<file path="src/rtl/ws2812_frame_sequencer.sv">
// Frame sequencer for a WS2812 strip: one frame is NUM_LEDS pixel loads followed by one latch.
// Frames are requested by a flash-level edge or a refresh strobe and are paced by the driver's ready.
module ws2812_frame_sequencer #(
  parameter int NUM_LEDS = 10,
  parameter int IDX_W = 8,
  parameter logic [7:0] ON_R = 8'h3F,
  parameter logic [7:0] ON_G = 8'h3F,
  parameter logic [7:0] ON_B = 8'h3F
) (
  input  logic             clk,
  input  logic             rst,
  input  logic             enable,
  input  logic             flash_level,
  input  logic             refresh,
  input  logic             drv_ready,
  output logic             drv_load,
  output logic             drv_ws_reset,
  output logic [7:0]       drv_r,
  output logic [7:0]       drv_g,
  output logic [7:0]       drv_b,
  output logic             busy,
  output logic             frame_done,
  output logic [IDX_W-1:0] led_index
);

  typedef enum logic [2:0] {
    IDLE, LOAD, LOAD_WAIT, LATCH, LATCH_WAIT, DONE
  } state_t;

  localparam logic [IDX_W-1:0] LAST_IDX = IDX_W'(NUM_LEDS - 1);

  state_t state;
  logic   level_q;
  logic   pending;
  logic   guard;
  logic   request;

  assign request = (flash_level != level_q) || refresh;

  always_ff @(posedge clk or posedge rst) begin
    if (rst) begin
      state        <= IDLE;
      level_q      <= 1'b0;
      pending      <= 1'b0;
      guard        <= 1'b0;
      drv_load     <= 1'b0;
      drv_ws_reset <= 1'b0;
      drv_r        <= 8'h00;
      drv_g        <= 8'h00;
      drv_b        <= 8'h00;
      busy         <= 1'b0;
      frame_done   <= 1'b0;
      led_index    <= '0;
    end else begin
      level_q      <= flash_level;
      drv_load     <= 1'b0;
      drv_ws_reset <= 1'b0;
      frame_done   <= 1'b0;
      if (request) pending <= 1'b1;

      case (state)
        IDLE: begin
          // The frame start samples the level, so a request in this same cycle is already served.
          if (pending && enable && drv_ready) begin
            state     <= LOAD;
            pending   <= 1'b0;
            led_index <= '0;
            busy      <= 1'b1;
            drv_load  <= 1'b1;
            drv_r     <= flash_level ? ON_R : 8'h00;
            drv_g     <= flash_level ? ON_G : 8'h00;
            drv_b     <= flash_level ? ON_B : 8'h00;
          end
        end
        LOAD: begin
          state <= LOAD_WAIT;
          guard <= 1'b1;
        end
        LOAD_WAIT: begin
          // The driver drops ready a cycle late, so the first cycle here ignores ready.
          if (guard) begin
            guard <= 1'b0;
          end else if (drv_ready) begin
            if (led_index == LAST_IDX) begin
              state        <= LATCH;
              drv_ws_reset <= 1'b1;
            end else begin
              state     <= LOAD;
              led_index <= led_index + 1'b1;
              drv_load  <= 1'b1;
            end
          end
        end
        LATCH: begin
          state <= LATCH_WAIT;
          guard <= 1'b1;
        end
        LATCH_WAIT: begin
          if (guard) begin
            guard <= 1'b0;
          end else if (drv_ready) begin
            state      <= DONE;
            frame_done <= 1'b1;
          end
        end
        DONE: begin
          state <= IDLE;
          busy  <= 1'b0;
        end
        default: state <= IDLE;
      endcase
    end
  end

endmodule

</file>
<file path="config.mk">
export PLATFORM = asap7
export DESIGN_NAME = ws2812_frame_sequencer
export DESIGN_NICKNAME = d
export VERILOG_FILES = /design/src/rtl/ws2812_frame_sequencer.sv
export SDC_FILE = /design/constraint.sdc
export NUM_CORES = 1
export LEC_CHECK = 0
export BUFFER_PORTS_ARGS = -buffer_cell BUFx2_ASAP7_75t_R
export CAP_MARGIN = 20
export CORE_MARGIN = 2.5
export CORE_UTILIZATION = 52
export CORNER = BC
export DETAILED_ROUTE_END_ITERATION = 12
export HOLD_SLACK_MARGIN = 3.0
export PLACE_DENSITY_LB_ADDON = 0.05
export SETUP_SLACK_MARGIN = 5.0
export SLEW_MARGIN = 20
export SYNTH_ARGS = -nofsm -noshare
export SYNTH_HDL_FRONTEND = slang
export SYNTH_SLANG_ARGS = --single-unit
</file>
<file path="constraint.sdc">
# times in ps, capacitances in fF
create_clock -name clk -period 200 [get_ports clk]
set_input_delay 50 -clock clk [delete_from_list [all_inputs] [get_ports clk]]
set_output_delay 50 -clock clk [all_outputs]
set_load 1 [all_outputs]
</file>
==> impl_metrics.py, run 1 <==
metrics = {
    "floorplan": {
        "rows": 20,
        "core_um2": 30.6,
        "die_area_um2": 115,
        "die_w_um": 10.7,
        "start_util_pct": 55.9,
        "ios": 42,
        "die_h_um": 10.7,
    },
    "worst_setup_path": {
        "required_ps": 150,
        "cp-end-kind": "output pin",
        "criticalPathCategory": "flop to output pin",
        "crit_arrival_ps": 132,
        "start_kind": "flop",
        "crit_fanout": 4,
    },
    "global_route": {
        "grt-ovfl-total": 0,
        "grt_pass1_vias": 1102,
        "grt_start_max_net_pins": 20,
        "grt_use_total_pct": 3.92,
        "grt_pass1_wl_um": 576,
    },
    "sta": {
        "setup_viol": 0,
        "slew_headroom_pct": 63.1,
        "fin_setup_tns_ps": 0,
        "slew_violations": 0,
        "rsz0062_at_grt": "no",
        "fin_crit_sh_pct": 91.1,
        "max_freq_mhz": 5490,
        "worstMarginPinSlew_ps": 118,
        "hold_viol": 0,
        "clock_skew_ps": 2.94,
        "fin_crit_ps": 182,
    },
    "placed_design": {
        "place.gp.congestion": 0.472,
        "place_hpwl_um": 321,
        "dpl_cell_area_um2": 20.3,
        "portBuffers": 35,
        "dp.cells": 206,
    },
    "pwr": {
        "power.density_nw_per_um2": 30900,
        "irDropWorstVdd_uv": 15300,
        "net-switching-power_mw": 0.265,
        "clkPwrFrac_pct": 11.2,
        "power.leakage_nw": 10.0,
        "pwr-share-seq_pct": 31.9,
        "switching_share_pct": 41.6,
        "internal-power_mw": 0.372,
        "pwr-share-comb_pct": 56.9,
    },
    "final_layout": {
        "finalNonFillerCells": 210,
        "final_area_um2": 20.6,
        "layout_commonest_cell": "BUFx2",
        "area_growth_pct": 20.5,
        "finalNetCount": 177,
        "drive_gt1_share_pct": 40.6,
        "diodes": 0,
        "final_cell_mix": "BUFx2, DFFASRHQNx1, TIEHIx1, INVx1, NOR2x1",
    },
    "logic_synthesis": {
        "yosysUniqueCellTypes": 31,
        "synth_comb_area_leader": "simple AND/OR/NAND/NOR gates",
        "syn_area_um2": 17.1,
        "synth_xor_area_share_pct": 1.87,
        "synth.yosys.seq_area_share_pct": 42.1,
        "syn-instance-count": 128,
        "synth_fa_ha_area_share_pct": 0,
        "ys_ff_latch": 19,
        "synth_compound_area_share_pct": 16.7,
        "synthSimpleGateAreaFrac_pct": 21.9,
        "yosys_warnings": 1,
        "syn_avg_cell_area_um2": 0.134,
    },
    "cts": {
        "cts_root_buf": "BUFx2",
        "htree_num_levels": 1,
        "cts_sinks": 19,
        "clk_latency_ps": 34,
        "cts_setup_buffers": 0,
        "cts_hold_buf": 0,
        "clockBufferDepth": 2,
        "ctsResizeCount": 1,
        "cts_buffers": 3,
        "cts_tree": "built",
        "clk_pin_slew_ps": 25,
    },
    "route": {
        "drcViolationCount": 0,
        "vias": 1201,
        "wl_per_cell_um": 1.81,
        "drtIter0Drc": 16,
        "routed_wl_um": 380,
        "dr.pass1.iters": 3,
        "via_per_inst": 5.72,
        "wl_m3_um": 161,
        "ant_nets": 0,
        "m4WireLength_um": 51,
        "wl_m2_um": 150,
    },
    "worst_hold_path": {
        "hp-class": "input port to flop",
    },
    "outcome": {
        "status": "complete, no violations",
    },
    "run": {
        "cap_violations": 0,
    },
}
-- metrics by stage --
stage	setup slack, ps	utilization, %	power (mW)	hold slack, ps
2_1_floorplan	29.0	-	0.513	40.0
3_3_place_gp	12.2	66.4	0.570	47.0
3_5_place_dp	9.26	66.4	0.575	47.6
4_1_cts	17.9	67.4	0.643	15.7
5_1_grt	13.0	67.4	0.666	13.4
6_report	17.8	67.4	0.637	16.1
-- layer usage --
metal	part of all wire (%)	track usage (%)	up-vias
M6	0	0	0
M4	13	2.23	16
M7	0	0	-
M1	-	-	464
M5	4.2	1.22	0
M3	42	6.98	79
M2	39	8.81	642
-- sequential cells by signal, indices dropped and copies added (netlist names) --
register	flops
led_index	8
state	3
busy	1
drv_b	1
drv_load	1
drv_ws_reset	1
frame_done	1
guard	1
level_q	1
pending	1
-- power groups by stage --
stage / Sequential [mW] / Clock, mW / Combinational (mW)
2_1_floorplan: 0.198 / 0 / 0.315
3_3_place_gp: 0.205 / 0 / 0.365
3_5_place_dp: 0.206 / 0 / 0.369
4_1_cts: 0.203 / 0.0718 / 0.369
5_1_grt: 0.205 / 0.0764 / 0.384
6_report: 0.203 / 0.0713 / 0.362
-- synth_stat cells (all sizes together) --
library cell,number,area [µm²]
AO221,4,0.583
OAI21,1,0.117
XNOR2,1,0.160
OR4,1,0.102
AOI21,1,0.117
AO22,6,0.787
BUF,26,2.04
AO32,1,0.117
OA21,4,0.408
OA211,1,0.117
AO21,3,0.262
AND3,6,0.525
AND5,1,0.292
AND4,3,0.321
AO222,1,0.175
NOR2,7,0.612
INV,19,0.860
OR2,4,0.350
OR3,4,0.350
NAND2,3,0.262
XOR2,1,0.160
AOI211,1,0.175
AND2,6,0.525
OR5,1,0.117
TIEHI,1,0.0437
NAND3,1,0.292
TIELO,1,0.0437
DFFASRHQN,19,7.20
-- area by class of cell --
cell class	instances	area, µm²
Clock buffer	4	0.292
Fill cell	165	9.99
Inverter	19	0.875
Multi-Input combinational cell	62	6.93
Sequential cell	19	7.20
Tap cell	40	1.17
Tie cell	25	1.09
Timing Repair Buffer	41	3.08
-- logic make-up after synthesis --
kind of cell	Yosys count
AO/OA/AOI/OAI	23
XOR/XNOR	2
buffers and inverters	45
flip-flops	19
other	2
AND/OR/NAND/NOR	37
-- final timing paths --
path | start | to | slack [ps] | depth (start not counted)
worst min-delay path | flash_level | level_q | 16 | 1
worst min register to register | guard | guard | 49 | 1
worst max-delay path | led_index[1] | led_index[1] | 18 | 3
max in group asynchronous | rst | state[1] | 138 | 2
worst max register to register | led_index[6] | led_index[2] | 22 | 4
min in group asynchronous | rst | led_index[1] | 39 | 2
-- worst max-delay path, cell delays in order (launching register included) --
cell and delay, ps:
DFFASRHQNx1 52, BUFx3 21, INVx1 10, BUFx2 15
No activity file was read; power rests on OpenSTA's default activity.
==> run 2, diff against run 1 <==
Settings changed: BUFFER_PORTS_ARGS -buffer_cell BUFx2_ASAP7_75t_R to -buffer_cell BUFx4_ASAP7_75t_R, CORE_UTILIZATION 52 to 47.
Clock period 200 ps to 150 ps, I/O delays scaled along.
==> impl_metrics.py, run 2 (same netlist as run 1, synthesis figures left out) <==
metrics = {
    "final_layout": {
        "utilization_pct": 81.0,
        "fill_cells": 150,
        "largestRegisters": "led_index x8, state x3",
        "largest_register_ffs": 8,
        "final_cell_mix": "BUFx3, BUFx6f, DFFASRHQNx1, TIEHIx1, INVx1",
        "layout_commonest_cell": "BUFx3",
        "finalNetCount": 219,
        "area_growth_pct": 60.7,
        "top_register": "led_index",
        "drive_gt1_share_pct": 56.6,
        "diodes": 0,
    },
    "worst_setup_path": {
        "r2r-start": "led_index[2]",
        "criticalPathCategory": "flop to flop",
        "crit_arrival_ps": 200,
        "r2r.worst_path.cells": 5,
        "start_kind": "flop",
        "reg2reg_to": "led_index[2]",
        "cp-end-kind": "flop",
        "required_ps": 182,
        "crit_fanout": 8,
        "ff2ff_setup_slack_ps": -18,
    },
    "floorplan": {
        "die_h_um": 11.0,
        "die_w_um": 11.0,
        "core_um2": 34.0,
        "start_util_pct": 50.4,
        "die_area_um2": 122,
        "rows": 21,
        "ios": 42,
    },
    "cts": {
        "cts_root_buf": "BUFx2",
        "cts_hold_buf": 0,
        "cts_sinks": 19,
        "htree_num_levels": 1,
        "clk_latency_ps": 33,
        "clk_pin_slew_ps": 24,
        "clockBufferDepth": 2,
        "cts_tree": "built",
        "cts_buffers": 3,
    },
    "placed_design": {
        "place.gp.congestion": 0.536,
        "place_hpwl_um": 333,
        "portBuffers": 35,
    },
    "route": {
        "wl_per_cell_um": 1.85,
        "ant_nets": 0,
        "routed_wl_um": 469,
        "drtIter0Drc": 21,
        "m4WireLength_um": 45,
        "dr.pass1.iters": 3,
        "vias": 1435,
        "wl_m3_um": 227,
        "drcViolationCount": 0,
        "via_per_inst": 5.65,
        "wl_m2_um": 174,
    },
    "sta": {
        "hold_viol": 0,
        "slew_violations": 0,
        "finalWorstSetupSlack_ps": -17.9,
        "worstMarginPinSlew_ps": 66.8,
        "max_freq_mhz": 5960,
        "rsz0062_at_grt": "yes",
        "fin_crit_sh_pct": 112,
        "hold_ws_ps": 7.50,
        "fin_crit_ps": 168,
        "clock_skew_ps": 2.65,
        "setup_viol": 36,
        "slew_headroom_pct": 79.1,
    },
    "global_route": {
        "grt_use_total_pct": 4.16,
        "grt_start_max_net_pins": 11,
        "grt_pass1_vias": 1272,
        "grt_pass1_wl_um": 658,
        "grt-ovfl-total": 0,
    },
    "run": {
        "cap_violations": 0,
    },
    "pwr": {
        "pwr-share-comb_pct": 71.7,
        "clkPwrFrac_pct": 7.6,
        "pwr-share-seq_pct": 20.7,
        "power.leakage_nw": 19.3,
        "irDropWorstVdd_uv": 10400,
        "power.density_nw_per_um2": 44900,
        "power.total_mw": 1.24,
        "net-switching-power_mw": 0.443,
        "switching_share_pct": 35.8,
        "internal-power_mw": 0.794,
    },
    "worst_hold_path": {
        "holdCritStartpoint": "flash_level",
        "holdPathStages": 1,
        "hp-class": "input port to flop",
        "hold_end": "level_q",
    },
    "outcome": {
        "status": "complete, but fails checks",
        "violations": "setup timing",
    },
}
[run 2: per-layer routing]
layer  global-route usage, %  part of all wire [%]  up-vias
M1                         -                     -      548
M2                      9.30                    37      773
M4                      2.16                   9.6       16
M5                      1.23                   4.7        0
M7                         0                     0        -
M3                      7.63                    48       98
M6                         0                     0        0
[run 2: layout make-up]
class                           instances  area, µm²  share of cell area (%)
Multi-Input combinational cell         62       7.19                    26.1
Clock buffer                            4      0.292                    1.06
Inverter                               19      0.977                    3.55
Tap cell                               42       1.22                    4.45
Sequential cell                        19       7.20                    26.2
Tie cell                               25       1.09                    3.97
Timing Repair Buffer                   83       9.54                    34.7
[run 2: per-stage QoR]
stage               setup TNS, ps  cell area, µm²  std cells  setup slack [ps]
floorplan                   -93.7            18.1        151             -15.4
global placement             -147            22.7        222             -21.5
detailed placement           -152            22.7        222             -21.8
CTS                          -408            26.0        249             -17.2
global route                 -590            27.5        254             -21.1
finish                       -461            27.5        254             -17.9
[run 2: timing repair]
item | in CTS | in global routing
pin swaps | 11 | 9
setup buffers | 21 | 4
gates resized for setup | 33 | 45
gates cloned | 2 | 1
hold endpoints to repair | 0 | 0
setup endpoints to repair | 38 | 41
[run 2: how the worst max path moves through the flow]
stage	startpoint	to	slack [ps]	cells after the start
finish	led_index[2]	led_index[2]	-18	5
global route	drv_b[4]	drv_r[2]	-21	3
CTS	led_index[3]	led_index[3]	-17	3
detailed placement	drv_ready	led_index[2]	-22	5
global placement	drv_ready	led_index[2]	-21	5
floorplan	led_index[2]	led_index[2]	-15	4
[run 2: power by group through the flow]
stage,Clock [mW],Sequential [mW],Combinational [mW]
3_5_place_dp,0,0.265,0.625
3_3_place_gp,0,0.264,0.621
5_1_grt,0.101,0.258,0.922
4_1_cts,0.0953,0.254,0.774
6_report,0.0941,0.255,0.887
2_1_floorplan,0,0.264,0.420
[run 2: worst max-delay path: stages (launching register included)]
cell	delay (ps)
DFFASRHQNx1	50
AND4x1	27
AND5x2	29
AOI211x1	11
BUFx6f	19
AO222x2	29
==> run 3, diff against run 2 <==
Settings changed: MAX_ROUTING_LAYER set to M5, PLACE_DENSITY set to 0.8, PLACE_DENSITY_LB_ADDON 0.05 to not set.
==> impl_metrics.py, run 3 (same netlist as run 1, synthesis figures left out) <==
metrics = {
    "placed_design": {
        "dpl_cell_area_um2": 22.8,
        "place.gp.congestion": 0.540,
        "portBuffers": 35,
        "place_hpwl_um": 322,
        "dp.cells": 223,
    },
    "floorplan": {
        "ios": 42,
        "die_h_um": 11.0,
        "start_util_pct": 50.4,
        "die_w_um": 11.0,
        "rows": 21,
        "core_um2": 34.0,
        "die_area_um2": 122,
    },
    "route": {
        "drtIter0Drc": 25,
        "vias": 1455,
        "drcViolationCount": 0,
        "via_per_inst": 5.68,
        "dr.pass1.iters": 3,
        "ant_nets": 0,
        "wl_per_cell_um": 1.93,
        "routed_wl_um": 495,
    },
    "sta": {
        "fin_setup_tns_ps": -458,
        "finalWorstSetupSlack_ps": -17.5,
        "rsz0062_at_grt": "yes",
        "slew_violations": 0,
        "clock_skew_ps": 2.43,
        "slew_headroom_pct": 81.1,
        "fin_crit_ps": 167,
        "fin_crit_sh_pct": 112,
        "max_freq_mhz": 5970,
        "hold_viol": 0,
        "setup_viol": 36,
        "worstMarginPinSlew_ps": 60.3,
    },
    "worst_setup_path": {
        "cp-end-kind": "flop",
        "crit_chain": "AND4x1, AND5x2, AOI211x1, AO222x2",
        "crit_family": "compound AO/OA/AOI/OAI gates",
        "cp_slowest_stage_delay_ps": 50,
        "crit_arrival_ps": 199,
        "slowest_stage": "DFFASRHQNx1",
        "crit_fanout": 8,
        "start_kind": "flop",
        "cp_num_buf_inv": 0,
        "criticalPathCategory": "flop to flop",
        "required_ps": 182,
    },
    "final_layout": {
        "largestRegisters": "led_index x8, state x3",
        "largest_register_ffs": 8,
        "area_growth_pct": 58.7,
        "diodes": 0,
        "drive_gt1_share_pct": 56.5,
        "final_cell_mix": "BUFx3, BUFx6f, DFFASRHQNx1, TIEHIx1, BUFx4f",
        "finalNetCount": 221,
        "finalNonFillerCells": 256,
        "top_register": "led_index",
        "layout_commonest_cell": "BUFx3",
        "final_area_um2": 27.2,
    },
    "global_route": {
        "m2_usage_pct": 9.25,
        "grt-ovfl-total": 0,
        "grt_start_max_net_pins": 20,
        "grt_pass1_vias": 1299,
        "grtUsagem3_pct": 7.92,
        "grt-busiest-layer": "M2",
        "grt_pass1_wl_um": 670,
        "grt.m4_usage_pct": 1.70,
        "grt_use_total_pct": 5.53,
    },
    "cts": {
        "clk_pin_slew_ps": 23,
        "cts_root_buf": "BUFx2",
        "clockBufferDepth": 2,
        "clk_latency_ps": 33,
        "htree_num_levels": 1,
        "cts_tree": "built",
        "cts_hold_buf": 0,
        "cts_buffers": 3,
        "cts_sinks": 19,
    },
    "outcome": {
        "violations": "setup timing",
        "status": "complete, but fails checks",
    },
    "run": {
        "cap_violations": 0,
    },
    "worst_hold_path": {
        "hp-class": "input port to flop",
    },
    "pwr": {
        "power.leakage_nw": 18.4,
        "irDropWorstVdd_uv": 11500,
        "power.density_nw_per_um2": 45800,
    },
}
[run 3: cell types whose count changed in the layout (fill, tap and decap cells not counted), sizes merged]
cell,delta
BUF,+1
NOR2,+1
[run 3: routing by layer]
layer | vias up | wire length, µm
M1 | 552 | -
M2 | 774 | 183
M3 | 113 | 240
M4 | 16 | 52
M5 | 0 | 20
M6 | 0 | 0
M7 | - | 0
[run 3: cell type report]
class,instances,area [µm²]
tie cells,25,1.09
well taps,42,1.22
inverters,19,1.01
flip-flops and latches,19,7.20
fillers,147,6.82
multi-input cells,63,7.22
repair buffers,84,9.13
clock buffers,4,0.292
[run 3: power by group]
| part | switching [mW] | internal, mW | leakage, nW |
|---|---|---|---|
| sequential | 0.0394 | 0.217 | 2.07 |
| combinational | 0.358 | 0.536 | 16.2 |
| clock | 0.0569 | 0.0357 | 0.174 |
| total | 0.455 | 0.788 | 18.4 |
[run 3: metrics by stage]
step	setup slack (ps)	utilization (%)	total power, mW	hold slack (ps)
after floorplan	-15.4	-	0.684	27.5
after global placement	-18.3	67.0	0.893	45.6
final	-17.5	79.9	1.24	6.64
after global routing	-21.3	79.9	1.29	3.96
after detailed placement	-20.5	67.0	0.901	45.5
after CTS	-16.6	74.1	1.08	6.11
[run 3: path summary, 6_finish.rpt]
kind / startpoint / endpoint / slack (ps) / depth (start not counted)
max in group asynchronous: rst / led_index[6] / 112 / 3
worst min-delay path: flash_level / level_q / 7 / 1
min in group asynchronous: rst / led_index[1] / 25 / 3
worst max register to register: led_index[2] / led_index[2] / -17 / 4
worst min register to register: guard / guard / 55 / 2
worst max-delay path: led_index[2] / led_index[2] / -17 / 4
[run 3: timing repair]
action,CTS,global route
gates cloned,2,2
setup buffers,15,11
gates resized for setup,31,39
pin swaps,10,13
setup endpoints to repair,39,40
[run 3: worst reg2reg max path, delay by kind of cell, from the launching register on]
family	cells	stage delay [ps]
AO/OA/AOI/OAI	2	63
flip-flops	1	50
AND/OR/NAND/NOR	2	53
